File: src/rtl/mem_port_arbiter_pkg.sv
// rtl/mem_port_arbiter_pkg.sv - shared types for the memory port arbiter
//
// Purpose: types shared by the memory port arbiter and its round-robin picker.
// Contents:
//   rv32i_word   - basic data/address word
//   arb_state_t  - arbiter FSM state {IDLE, GRANT}
//   arb_owner_t  - which initiator port owns the downstream port {INST, DATA}
//   mem_req_t    - latched downstream request (read, write, be, address, wdata)
//   make_req     - builds a mem_req_t; when read and write are both set it
//                  produces a write

package mem_port_arbiter_pkg;

    localparam int MEM_WIDTH    = 32;
    localparam int MEM_BE_WIDTH = MEM_WIDTH / 8;

    typedef logic [MEM_WIDTH-1:0]    rv32i_word;
    typedef logic [MEM_BE_WIDTH-1:0] rv32i_be;

    typedef enum logic {
        IDLE  = 1'b0,
        GRANT = 1'b1
    } arb_state_t;

    typedef enum logic {
        INST = 1'b0,
        DATA = 1'b1
    } arb_owner_t;

    typedef struct packed {
        logic      read;
        logic      write;
        rv32i_be   be;
        rv32i_word address;
        rv32i_word wdata;
    } mem_req_t;

    function automatic mem_req_t make_req(
        input logic      read,
        input logic      write,
        input rv32i_be   be,
        input rv32i_word address,
        input rv32i_word wdata
    );
        mem_req_t r;
        r.write   = write;
        r.read    = read & ~write;
        r.be      = be;
        r.address = address;
        r.wdata   = wdata;
        return r;
    endfunction

endpackage

File: src/rtl/mem_port_arbiter_rr_arbiter2.sv
// rtl/mem_port_arbiter_rr_arbiter2.sv - two-way round-robin picker
//
// Purpose: chooses one of two requesters. A lone requester always wins; when
// both request, the one that did not win last time is chosen.
// Ports:
//   req[0]  in   INST port requesting
//   req[1]  in   DATA port requesting
//   last    in   owner of the previous grant
//   grant   out  chosen owner (meaningful only when req != 0)

module rr_arbiter2
    import mem_port_arbiter_pkg::*;
(
    input  logic [1:0] req,
    input  arb_owner_t last,
    output arb_owner_t grant
);

    always_comb begin
        grant = INST;
        if (req == 2'b11) begin
            grant = (last == INST) ? DATA : INST;
        end else if (req[1]) begin
            grant = DATA;
        end
    end

endmodule

File: src/rtl/mem_port_arbiter.sv
// rtl/mem_port_arbiter.sv - serialises fetch and LSQ memory ports onto one port
//
// Purpose: responder for the instruction-fetch (i_mem_*) and load/store queue
// (lsq_mem_*) memory ports; forwards one request at a time to the downstream
// memory/cache port (mem_*) with round-robin arbitration.
// Ports:
//   clk, rst                      clock, synchronous active-high reset
//   i_mem_read/write/byte_enable/address/wdata    fetch request (held until resp)
//   i_mem_resp, i_mem_rdata       fetch completion pulse and read data
//   lsq_mem_read/write/byte_enable/address/wdata  LSQ request (held until resp)
//   lsq_mem_resp, lsq_mem_rdata   LSQ completion pulse and read data
//   mem_read/write/byte_enable/address/wdata      downstream request
//   mem_resp, mem_rdata           downstream completion pulse and read data
// The width parameter must match MEM_WIDTH in the package, since the latched
// request uses the package struct.

module mem_port_arbiter
    import mem_port_arbiter_pkg::*;
#(
    parameter int width = MEM_WIDTH
) (
    input  logic               clk,
    input  logic               rst,

    input  logic               i_mem_read,
    input  logic               i_mem_write,
    input  logic [width/8-1:0] i_mem_byte_enable,
    input  logic [width-1:0]   i_mem_address,
    input  logic [width-1:0]   i_mem_wdata,
    output logic               i_mem_resp,
    output logic [width-1:0]   i_mem_rdata,

    input  logic               lsq_mem_read,
    input  logic               lsq_mem_write,
    input  logic [width/8-1:0] lsq_mem_byte_enable,
    input  logic [width-1:0]   lsq_mem_address,
    input  logic [width-1:0]   lsq_mem_wdata,
    output logic               lsq_mem_resp,
    output logic [width-1:0]   lsq_mem_rdata,

    output logic               mem_read,
    output logic               mem_write,
    output logic [width/8-1:0] mem_byte_enable,
    output logic [width-1:0]   mem_address,
    output logic [width-1:0]   mem_wdata,
    input  logic               mem_resp,
    input  logic [width-1:0]   mem_rdata
);

    arb_state_t state_q, state_d;
    arb_owner_t owner_q;
    arb_owner_t last_grant_q;
    arb_owner_t winner;
    mem_req_t   req_q;
    mem_req_t   winner_req;
    logic [1:0] port_req;
    logic       load_req;
    logic       done_req;
    logic       resp_fire;

    assign port_req = {lsq_mem_read | lsq_mem_write, i_mem_read | i_mem_write};

    rr_arbiter2 u_rr_arbiter2 (
        .req   (port_req),
        .last  (last_grant_q),
        .grant (winner)
    );

    always_comb begin
        winner_req = make_req(i_mem_read, i_mem_write, i_mem_byte_enable,
                              i_mem_address, i_mem_wdata);
        if (winner == DATA) begin
            winner_req = make_req(lsq_mem_read, lsq_mem_write, lsq_mem_byte_enable,
                                  lsq_mem_address, lsq_mem_wdata);
        end
    end

    // Requester lines are only looked at in IDLE; in GRANT the latched copy
    // alone drives the downstream port.
    always_comb begin
        state_d  = state_q;
        load_req = 1'b0;
        done_req = 1'b0;
        unique case (state_q)
            IDLE: begin
                if (port_req != 2'b00) begin
                    load_req = 1'b1;
                    state_d  = GRANT;
                end
            end
            GRANT: begin
                if (mem_resp) begin
                    done_req = 1'b1;
                    state_d  = IDLE;
                end
            end
            default: state_d = IDLE;
        endcase
    end

    // req_q is cleared on completion so every mem_* output reads 0 in IDLE.
    always_ff @(posedge clk) begin
        if (rst) begin
            state_q      <= IDLE;
            owner_q      <= INST;
            last_grant_q <= INST;
            req_q        <= '0;
        end else begin
            state_q <= state_d;
            if (load_req) begin
                req_q        <= winner_req;
                owner_q      <= winner;
                last_grant_q <= winner;
            end else if (done_req) begin
                req_q <= '0;
            end
        end
    end

    assign mem_read        = req_q.read;
    assign mem_write       = req_q.write;
    assign mem_byte_enable = req_q.be;
    assign mem_address     = req_q.address;
    assign mem_wdata       = req_q.wdata;

    // A completion that coincides with reset is dropped along with the request.
    assign resp_fire     = (state_q == GRANT) & mem_resp & ~rst;
    assign i_mem_resp    = resp_fire & (owner_q == INST);
    assign lsq_mem_resp  = resp_fire & (owner_q == DATA);
    assign i_mem_rdata   = i_mem_resp   ? mem_rdata : '0;
    assign lsq_mem_rdata = lsq_mem_resp ? mem_rdata : '0;

    // Read and write together on one port is illegal; the write is kept.
    a_inst_rw_exclusive: assert property (@(posedge clk) disable iff (rst)
        !(i_mem_read && i_mem_write));
    a_lsq_rw_exclusive: assert property (@(posedge clk) disable iff (rst)
        !(lsq_mem_read && lsq_mem_write));

endmodule
File: config.mk
export PLATFORM = ihp-sg13g2
export DESIGN_NAME = mem_port_arbiter
export DESIGN_NICKNAME = d
export VERILOG_FILES = /design/src/rtl/mem_port_arbiter_pkg.sv /design/src/rtl/mem_port_arbiter_rr_arbiter2.sv /design/src/rtl/mem_port_arbiter.sv
export SDC_FILE = /design/constraint.sdc
export NUM_CORES = 1
export LEC_CHECK = 0
export BUFFER_PORTS_ARGS = -buffer_cell sg13g2_buf_2
export CORE_AREA = 18 18 162 165
export CTS_CLUSTER_DIAMETER = 80
export DETAILED_ROUTE_END_ITERATION = 12
export DIE_AREA = 0 0 180 183
export PLACE_DENSITY = 0.73
export SLEW_MARGIN = 20
export SYNTH_ARGS = -nofsm -noshare
export SYNTH_HDL_FRONTEND = slang
export SYNTH_SLANG_ARGS = --single-unit
File: constraint.sdc
create_clock -name clk -period 1.34 [get_ports clk]
set_input_delay 0.067 -clock clk [delete_from_list [all_inputs] [get_ports clk]]
set_output_delay 0.067 -clock clk [all_outputs]
set_load 0.05 [all_outputs]
==> run summary, run 1 <==
Finish-stage setup viols: 0
most frequent cells in the layout: buf_2, inv_1, nor2_1, tiehi
arrival time worst endpoint: 1.20 ns
Residual DRC: 0
TritonCTS buffer count: 17
Tmin final: 1.26 ns
largest net degree at the start of global routing: 17
grt ovf: 0
Critical Path Start Type: register
synth-to-layout area growth: 50.6%
pins over their fanout limit: 1
maxcap violations: 0
fill count: 1156
share of layout cells above drive strength 1: 40.2%
die height: 183 um
crit-path leading delay family: buffers and inverters
Finished Layout Cells: 905
synth unique cells: 26
Fin. Hold Viols: 0
Mapped Cells: 477
first-pass GRT wire length: 33200 um
fmax: 791 MHz
Metal3 GRT Util: 15.9%
clock buffer depth: 2
status: finished with violations
Seq. cell area: 0.00353 mm2
Netlist Area Pre-Place: 0.00811 mm2
CP Class: register to output pin
crit-path most repeated cell: buf_2
nets@finish: 1074
leakage: 611 nW
die width: 180 um
register area share after synthesis: 43.5%
pre-CTS setup slack: 0.124 ns
Routed Antenna Nets: 0
Worst-path clk slew: 0.03 ns
initial antenna violation count: 0
FF+latch count, synth: 72
worst min path class: input port to register
critical path peak fanout: 8
Worst Max-Slew Pin Slew: 0.198 ns
ant diodes: 0
Slew Limit Headroom: 92.1%
row cnt: 38
WL final: 22500 um
Tapcells: 0
Crit path required time: 1.27 ns
Skew-Pair Late Insertion Delay: 0.29 ns
clk root buf: buf_8
htree depth: 4
Metal4 usage: 0%
Synth warnings: 1
Pre-Repair DR Iteration Count: 4
number of DRC markers in iteration 0: 151
final period utilization: 94.3%
routed via count: 4172
Crit. End Element: output pin
Final HPWL DP: 19100 um
most common cell after layout, fill and taps aside: buf_2
Slew Limit Fails: 0
die area: 0.0329 mm2
crit path buf inv count: 4
# IOs: 311
Final Skew: 0.00357 ns
VDD IR-drop max: 6950 uV
CTS tree: done
Via-to-Cell Ratio: 4.61
WL/cell: 24.8 um
GP Congestion: 0.639
dpl cells: 876
pwr dens: 570 mW/mm2
Critical Path Max Stage Delay: 0.22 ns
Metal2 Usage GRT: 20.6%
GRT Total Usage: 8.99%
Starting Density: 39.4%
Final WS setup: 0.0763 ns
syn avg cell area: 17.0 um2
GRT Max-Usage Layer: Metal2
core area: 0.0206 mm2
port bufs: 310
vias in the first global route: 4680
failing checks: fanout limit
Clock Sinks: 72
crit-path cells: inv_2 -> nor3_2 -> buf_1 -> buf_2 -> and2_1 -> buf_2
Slowest cell on crit path: dfrbpq_2
area of the multi-input gates: 0.00350 mm2
power breakdown:
| group | internal [W] | switching [W] |
|---|---|---|
| combinational | 0.000554 | 0.000685 |
| sequential | 0.00312 | 0.0000525 |
| clock | 0.00180 | 0.000749 |
| total | 0.00547 | 0.00149 |
logic make-up (layout without fill, tap and decap cells):
| group | count (synthesis) | after routing | share of synthesized area, % |
|---|---|---|---|
| simple gates | 151 | 151 | 15.5 |
| compound gates | 80 | 80 | 12.3 |
| flops | 72 | 72 | 43.5 |
| other cells | 1 | 72 | 0.0895 |
| buf+inv | 105 | 462 | 13.3 |
| mux | 68 | 68 | 15.4 |
area by class of cell:
| type | instances | area share [%] |
|---|---|---|
| clock buffers | 17 | 6.13 |
| clock inverters | 8 | 0.356 |
| inverters | 72 | 3.22 |
| multi-input cells | 299 | 28.7 |
| flip-flops and latches | 72 | 28.9 |
| tie cells | 72 | 4.28 |
| repair buffers | 365 | 28.4 |
synthesized netlist by cell type (all sizes together):
cell    number  share of area (%)
or4          1               0.18
tiehi        1              0.089
dfrbpq      72                 43
a22oi        2               0.27
nor2        72                6.4
nor2b        2               0.22
or2          2               0.25
and2        65                7.3
nand3        1               0.11
inv         72                4.8
a21o        70                 11
buf         33                8.5
nand2b       2               0.22
o21ai        3               0.34
mux2        68                 15
nor4         1               0.13
nor3         2               0.40
nand2        3               0.27
a21oi        4               0.51
a221oi       1               0.18
routing by layer:
metal   wire (um)  vias up
Metal1          -     2351
Metal2      11400     1807
Metal3      11000       14
Metal4         52        0
Metal5          0        -
sequential cells by signal, summed over array words and instances, names as in the netlist:
register,count
state_q,1
mem_write,1
mem_read,1
mem_address,32
last_grant_q,1
mem_byte_enable,4
mem_wdata,32
tightest hold or removal path: stages:
cell and delay, ns:
buf_2 0.08, a21oi_1 0.07, o21ai_1 0.04, inv_1 0.03
worst paths after layout:
| path | startpoint | endpoint | slack (ns) | depth (start not counted) |
|---|---|---|---|---|
| min reg2reg | mem_read | mem_read | 0.30 | 2 |
| max reg2reg | last_grant_q | mem_wdata[8] | 0.23 | 5 |
| min | mem_resp | state_q | 0.02 | 4 |
| max | last_grant_q | lsq_mem_rdata[6] | 0.08 | 6 |
per-stage QoR:
step           hold WS, ns  power (W)  instance area, um2  TNS [ns]  util, %
2_1_floorplan        0.206    0.00405                8630         0        -
3_3_place_gp         0.264    0.00441               11300         0     54.6
3_5_place_dp         0.268    0.00443               11300         0     54.6
4_1_cts            0.00246    0.00701               12100         0     58.8
5_1_grt             0.0130    0.00720               12200   -0.0147     59.3
6_report            0.0221    0.00696               12200         0     59.3
what timing repair did:
item / 4_1_cts / 5_1_grt
gates resized for setup: 4 / 21
endpoints found under the hold margin: 3 / 0
setup buffers: 3 / 0
pin swaps: 2 / 1
hold buffers: 1 / 0
endpoints found under the setup margin: 42 / 33
Note: power is estimated with default switching activity, not from simulation.
==> inputs of run 2 (changes only) <==
--- a/config.mk
+++ b/config.mk
@@ -10,7 +10,7 @@
 export CTS_CLUSTER_DIAMETER = 80
 export DETAILED_ROUTE_END_ITERATION = 12
 export DIE_AREA = 0 0 180 183
-export PLACE_DENSITY = 0.73
+export PLACE_DENSITY = 0.74
 export SLEW_MARGIN = 20
 export SYNTH_ARGS = -nofsm -noshare
 export SYNTH_HDL_FRONTEND = slang
==> run 2 against run 1 <==
- the run still ends with fanout limit unresolved
- power is 0.43% lower
- flip-flop and latch count is the same
- non-clock buffer count is 1 lower
- wire length decreased by 1.9%
- utilization fell by 0.81 points
- clock power hardly changed
- clock skew grew 0.0014 ns
- critical path type is now input port to output pin
- highest routed layer unchanged
==> run summary, run 2 (synthesis results as in run 1) <==
post-layout util: 58.5% (-0.81 points)
port bufs: 310 (unchanged)
arrival time worst endpoint: 1.19 ns (about the same)
TritonCTS buffer count: 17 (unchanged)
Final WS setup: 0.0789 ns (+0.00260 ns)
fmax: 793 MHz (+0.21%)
Crit. End Element: output pin
VDD IR-drop max: 12800 uV (+84%)
core area: 0.0206 mm2 (unchanged)
fill count: 1122 (-2.9%)
pre-CTS setup slack: 0.152 ns (+0.0280 ns)
clk root buf: buf_8
htree depth: 4 (unchanged)
Slew Limit Headroom: 93.1% (+1.0 points)
routed via count: 4138 (-0.81%)
Slew Limit Fails: 0 (unchanged)
CTS tree: done
Fin. Hold Viols: 0 (unchanged)
reg2reg path depth: 5 (unchanged)
die area: 0.0329 mm2 (unchanged)
Int Pwr: 0.00545 W (-0.45%)
setup TNS: 0 ns (unchanged)
Critical Path Start Type: input port
most frequent cells in the layout: buf_2, inv_1, nor2_1, tiehi
GRT Total Usage: 8.80% (-0.19 points)
nets@finish: 1073 (-0.093%)
vias in the first global route: 4557 (-2.6%)
Crit path required time: 1.27 ns (about the same)
Starting Density: 39.4% (unchanged)
grt ovf: 0 (unchanged)
largest net degree at the start of global routing: 17 (unchanged)
status: finished with violations
Final Skew: 0.00499 ns (+0.00142 ns)
Finish-stage setup viols: 0 (unchanged)
worst reg2reg setup slack: 0.24 ns (about the same)
NetSw: 0.00148 W (-0.38%)
Clock Sinks: 72 (unchanged)
failing checks: fanout limit
clock network power share: 36.8% (+0.2 points)
die height: 183 um (unchanged)
GP Congestion: 0.617 (-3.4%)
number of DRC markers in iteration 0: 135 (-11%)
worst r2r src: last_grant_q
clock buffer depth: 2 (unchanged)
die width: 180 um (unchanged)
Worst Max-Slew Pin Slew: 0.173 ns (-0.0255 ns)
# IOs: 311 (unchanged)
Residual DRC: 0 (unchanged)
hold_sp: mem_resp
Sw Ratio: 21.4% (about the same)
Final HPWL DP: 18600 um (-2.7%)
synth-to-layout area growth: 48.6%
RSZ-0062 raised after global routing: no
share of layout cells above drive strength 1: 39.9% (-0.29 points)
Routed Antenna Nets: 0 (unchanged)
Tapcells: 0 (unchanged)
WL/cell: 24.4 um (-1.8%)
leakage: 622 nW (+1.7%)
CP Class: input port to output pin
Worst-path clk slew: 0.03 ns (about the same)
row cnt: 38 (unchanged)
area of the multi-input gates: 0.00350 mm2 (unchanged)
critical path peak fanout: 8 (unchanged)
worst min path class: input port to register
final period utilization: 94.1% (-0.19 points)
first-pass GRT wire length: 32300 um (-2.7%)
combinational power share: 17.4% (-0.4 points)
most common cell after layout, fill and taps aside: buf_2
Tmin final: 1.26 ns (-0.00260 ns)
FF-to-FF End: mem_address[23]
pwr dens: 575 mW/mm2 (+0.95%)
ant diodes: 0 (unchanged)
hold path depth: 4 (unchanged)
Sequential Power Share: 45.8% (+0.2 points)
Seq. cell area: 0.00353 mm2 (unchanged)
Skew-Pair Late Insertion Delay: 0.29 ns (about the same)
maxcap violations: 0 (unchanged)
initial antenna violation count: 0 (unchanged)
Min-Delay Endpoint: state_q
Pre-Repair DR Iteration Count: 4 (unchanged)
pins over their fanout limit: 1 (unchanged)
WL final: 22000 um (-1.9%)
Via-to-Cell Ratio: 4.58 (-0.71%)
[run 2: cell type report]
class	instances	share of cell area, %
Tie cell	72	4.34
Inverter	72	3.27
Clock buffer	17	6.22
Multi-Input combinational cell	299	29.1
Sequential cell	72	29.3
Clock inverter	8	0.361
Timing Repair Buffer	364	27.5
[run 2: per-stage QoR]
stage          power, W  hold WS (ns)  cell area (um2)  std cells
6_report        0.00693        0.0278            12100        904
5_1_grt         0.00717        0.0324            12100        904
4_1_cts         0.00698       0.00990            12000        903
3_5_place_dp    0.00439         0.268            11100        873
3_3_place_gp    0.00438         0.263            11100        873
2_1_floorplan   0.00405         0.206             8630        548
[run 2: worst max path at each step]
| stage | endpoint | start | cells past startpoint |
|---|---|---|---|
| floorplan | i_mem_rdata[22] | state_q | 5 |
| global placement | mem_wdata[14] | lsq_mem_write | 7 |
| detailed placement | mem_address[23] | i_mem_write | 7 |
| CTS | i_mem_rdata[27] | state_q | 6 |
| global route | lsq_mem_rdata[26] | state_q | 6 |
| finish | i_mem_rdata[27] | rst | 7 |
[run 2: critical path: stages]
cell           delay [ns]
dlygate4sd3_1        0.37
buf_2                0.13
nor3_2               0.14
buf_2                0.13
buf_2                0.11
and2_1               0.10
buf_2                0.14
[run 2: metal layers]
| layer | share of wire [%] | GRT usage (%) | routed length, um | up-vias |
|---|---|---|---|---|
| Metal3 | 49 | 15.7 | 10900 | 14 |
| Metal5 | 0 | 0 | 0 | - |
| Metal1 | - | - | - | 2344 |
| Metal2 | 50 | 19.8 | 11000 | 1780 |
| Metal4 | 0.62 | 0.179 | 136 | 0 |
[run 2: what timing repair did]
| action | CTS | global route |
|---|---|---|
| endpoints found under the setup margin | 40 | 60 |
| endpoints found under the hold margin | 3 | 0 |
| setup buffers | 4 | 1 |
| hold buffers | 1 | 0 |
| gates resized for setup | 3 | 12 |
| pin swaps | 2 | 1 |
[run 2: power groups by stage]
stage | Combinational, W | Sequential, W | Clock, W
after floorplan | 0.000603 | 0.00345 | 0
after global placement | 0.00119 | 0.00319 | 0
after detailed placement | 0.00120 | 0.00319 | 0
after CTS | 0.00121 | 0.00317 | 0.00260
after global routing | 0.00129 | 0.00318 | 0.00270
final | 0.00121 | 0.00317 | 0.00255
==> inputs of run 3 (changes only) <==
--- a/config.mk
+++ b/config.mk
@@ -7,6 +7,7 @@
 export LEC_CHECK = 0
 export BUFFER_PORTS_ARGS = -buffer_cell sg13g2_buf_2
 export CORE_AREA = 18 18 162 165
+export CTS_BUF_LIST = sg13g2_buf_8
 export CTS_CLUSTER_DIAMETER = 80
 export DETAILED_ROUTE_END_ITERATION = 12
 export DIE_AREA = 0 0 180 183
==> run 3 against run 2 <==
- the run still ends with fanout limit unresolved
- combinational power about the same
- wire length down 0.55%
- clock skew about the same
- sequential power about the same
- count of clock-buffer cells in the layout unchanged
- utilization down 2.1 points
- power down 15%
- worst setup slack better by 0.028 ns
- first-iteration DRC count down 16%
- flip-flop and latch count unchanged
- critical path type is now register to output pin
- highest routed layer unchanged
==> run summary, run 3 (synthesis results as in run 1) <==
Slew Limit Headroom: 93.3% (+0.14 points)
clock buffer depth: 2 (unchanged)
worst reg2reg setup slack: 0.23 ns (about the same)
fmax: 811 MHz (+2.2%)
nets@finish: 1070 (-0.28%)
largest net degree at the start of global routing: 17 (unchanged)
CTS tree: done
Via-to-Cell Ratio: 4.60 (+0.50%)
pins over their fanout limit: 1 (unchanged)
Final Skew: 0.00517 ns (+0.000180 ns)
most frequent cells in the layout: buf_2, inv_1, nor2_1, tiehi, dfrbpq_1
Final HPWL DP: 18600 um (unchanged)
GRT Total Usage: 8.73% (-0.068 points)
arrival time worst endpoint: 1.17 ns (-0.02 ns)
Residual DRC: 0 (unchanged)
Critical Path Sink: i_mem_rdata[15]
Worst-path clk slew: 0.03 ns (about the same)
setup TNS: 0 ns (unchanged)
# IOs: 311 (unchanged)
Finish-stage setup viols: 0 (unchanged)
most common cell after layout, fill and taps aside: buf_2
die width: 180 um (unchanged)
Slew Limit Fails: 0 (unchanged)
critical path peak fanout: 7 (-1)
worst r2r src: state_q
core area: 0.0206 mm2 (unchanged)
Routed Antenna Nets: 0 (unchanged)
maxcap violations: 0 (unchanged)
Crit. End Element: output pin
Crit path required time: 1.27 ns (about the same)
failing checks: fanout limit
GP Congestion: 0.617 (unchanged)
Skew-Pair Late Insertion Delay: 0.23 ns (-0.06 ns)
vias in the first global route: 4503 (-1.2%)
WL/cell: 24.3 um (-0.22%)
grt ovf: 0 (unchanged)
Tmin final: 1.23 ns (-0.0277 ns)
routed via count: 4145 (+0.17%)
Finished Layout Cells: 901 (-0.33%)
max layer used: Metal4
Fin. Hold Viols: 0 (unchanged)
WL final: 21900 um (-0.55%)
htree depth: 4 (unchanged)
synth-to-layout area growth: 43.3%
Placed Area: 0.0111 mm2 (unchanged)
pre-CTS setup slack: 0.152 ns (unchanged)
CTS Hold Bufs: 0 (-1)
CP Class: register to output pin
port bufs: 310 (unchanged)
reg2reg path depth: 5 (unchanged)
worst hold slack: 0.0419 ns (+0.0141 ns)
status: finished with violations
worst min path class: input port to register
Metal3 WL: 10900 um (-0.36%)
first-pass GRT wire length: 32000 um (-0.76%)
dpl cells: 873 (unchanged)
Clock Sinks: 72 (unchanged)
Critical Path Start Type: register
pwr dens: 509 mW/mm2 (-11%)
die height: 183 um (unchanged)
CP startpoint: state_q
wl on Metal2: 11000 um (-0.40%)
die area: 0.0329 mm2 (unchanged)
VDD IR-drop max: 8490 uV (-34%)
ant diodes: 0 (unchanged)
FF-to-FF End: mem_address[21]
number of DRC markers in iteration 0: 114 (-16%)
clk root buf: buf_8
wire length on Metal4: 96 um (-29%)
initial antenna violation count: 0 (unchanged)
Worst Max-Slew Pin Slew: 0.169 ns (-0.00360 ns)
Final WS setup: 0.107 ns (+0.0277 ns)
Starting Density: 39.4% (unchanged)
Pre-Repair DR Iteration Count: 4 (unchanged)
row cnt: 38 (unchanged)
RSZ-0062 raised after global routing: no
leakage: 635 nW (+2.1%)
Design Area, Final: 0.0116 mm2 (-3.5%)
Tapcells: 0 (unchanged)
share of layout cells above drive strength 1: 39.6% (-0.31 points)
TritonCTS buffer count: 17 (unchanged)
final period utilization: 92.0% (-2.1 points)
## run 3: cell types whose count changed in the layout (fill, tap and decap cells not counted), sizes merged
cell,previous run,this run
buf,380,378
dlygate4sd3,1,0
## run 3: layout make-up
cell class              count  area [um2]
clock buffers              17         401
clock inverters             8        43.5
fillers                  1163        8990
inverters                  72         392
multi-input cells         299        3500
flip-flops and latches     72        3530
tie cells                  72         523
repair buffers            361        3240
## run 3: metal layers
metal	GRT usage, %	up-vias
Metal2	19.9	1789
Metal4	0	0
Metal1	-	2335
Metal3	15.5	21
Metal5	0	-
## run 3: worst min path at each step
stage | cells after the start | endpoint | from | slack [ns]
after floorplan | 3 | state_q | mem_resp | 0.21
after global placement | 2 | mem_read | rst | 0.26
after detailed placement | 2 | mem_read | rst | 0.27
after CTS | 2 | mem_read | rst | 0.02
after global routing | 2 | mem_read | rst | 0.03
final | 2 | mem_read | rst | 0.04
## run 3: timing repair
item                       4_1_cts  5_1_grt
setup endpoints to repair       12       56
setup buffers                    2        1
hold endpoints to repair         0        0
gates resized for setup          0        4
pin swaps                        2        1
## run 3: power by group
| part | internal (W) | switching, W |
|---|---|---|
| Clock | 0.000940 | 0.000612 |
| Sequential | 0.00312 | 0.0000528 |
| Combinational | 0.000524 | 0.000677 |
| Total | 0.00458 | 0.00134 |
## run 3: worst max-delay path: stages (launching register included)
cell      delay (ns)
dfrbpq_1        0.23
nand2_2         0.08
nor3_2          0.13
buf_1           0.11
buf_1           0.13
and2_1          0.12
buf_2           0.14
## run 3: through the flow
step	utilization [%]	power, W
after floorplan	-	0.00405
after global placement	54.0	0.00438
after detailed placement	54.0	0.00439
after CTS	56.2	0.00597
after global routing	56.4	0.00615
final	56.4	0.00592
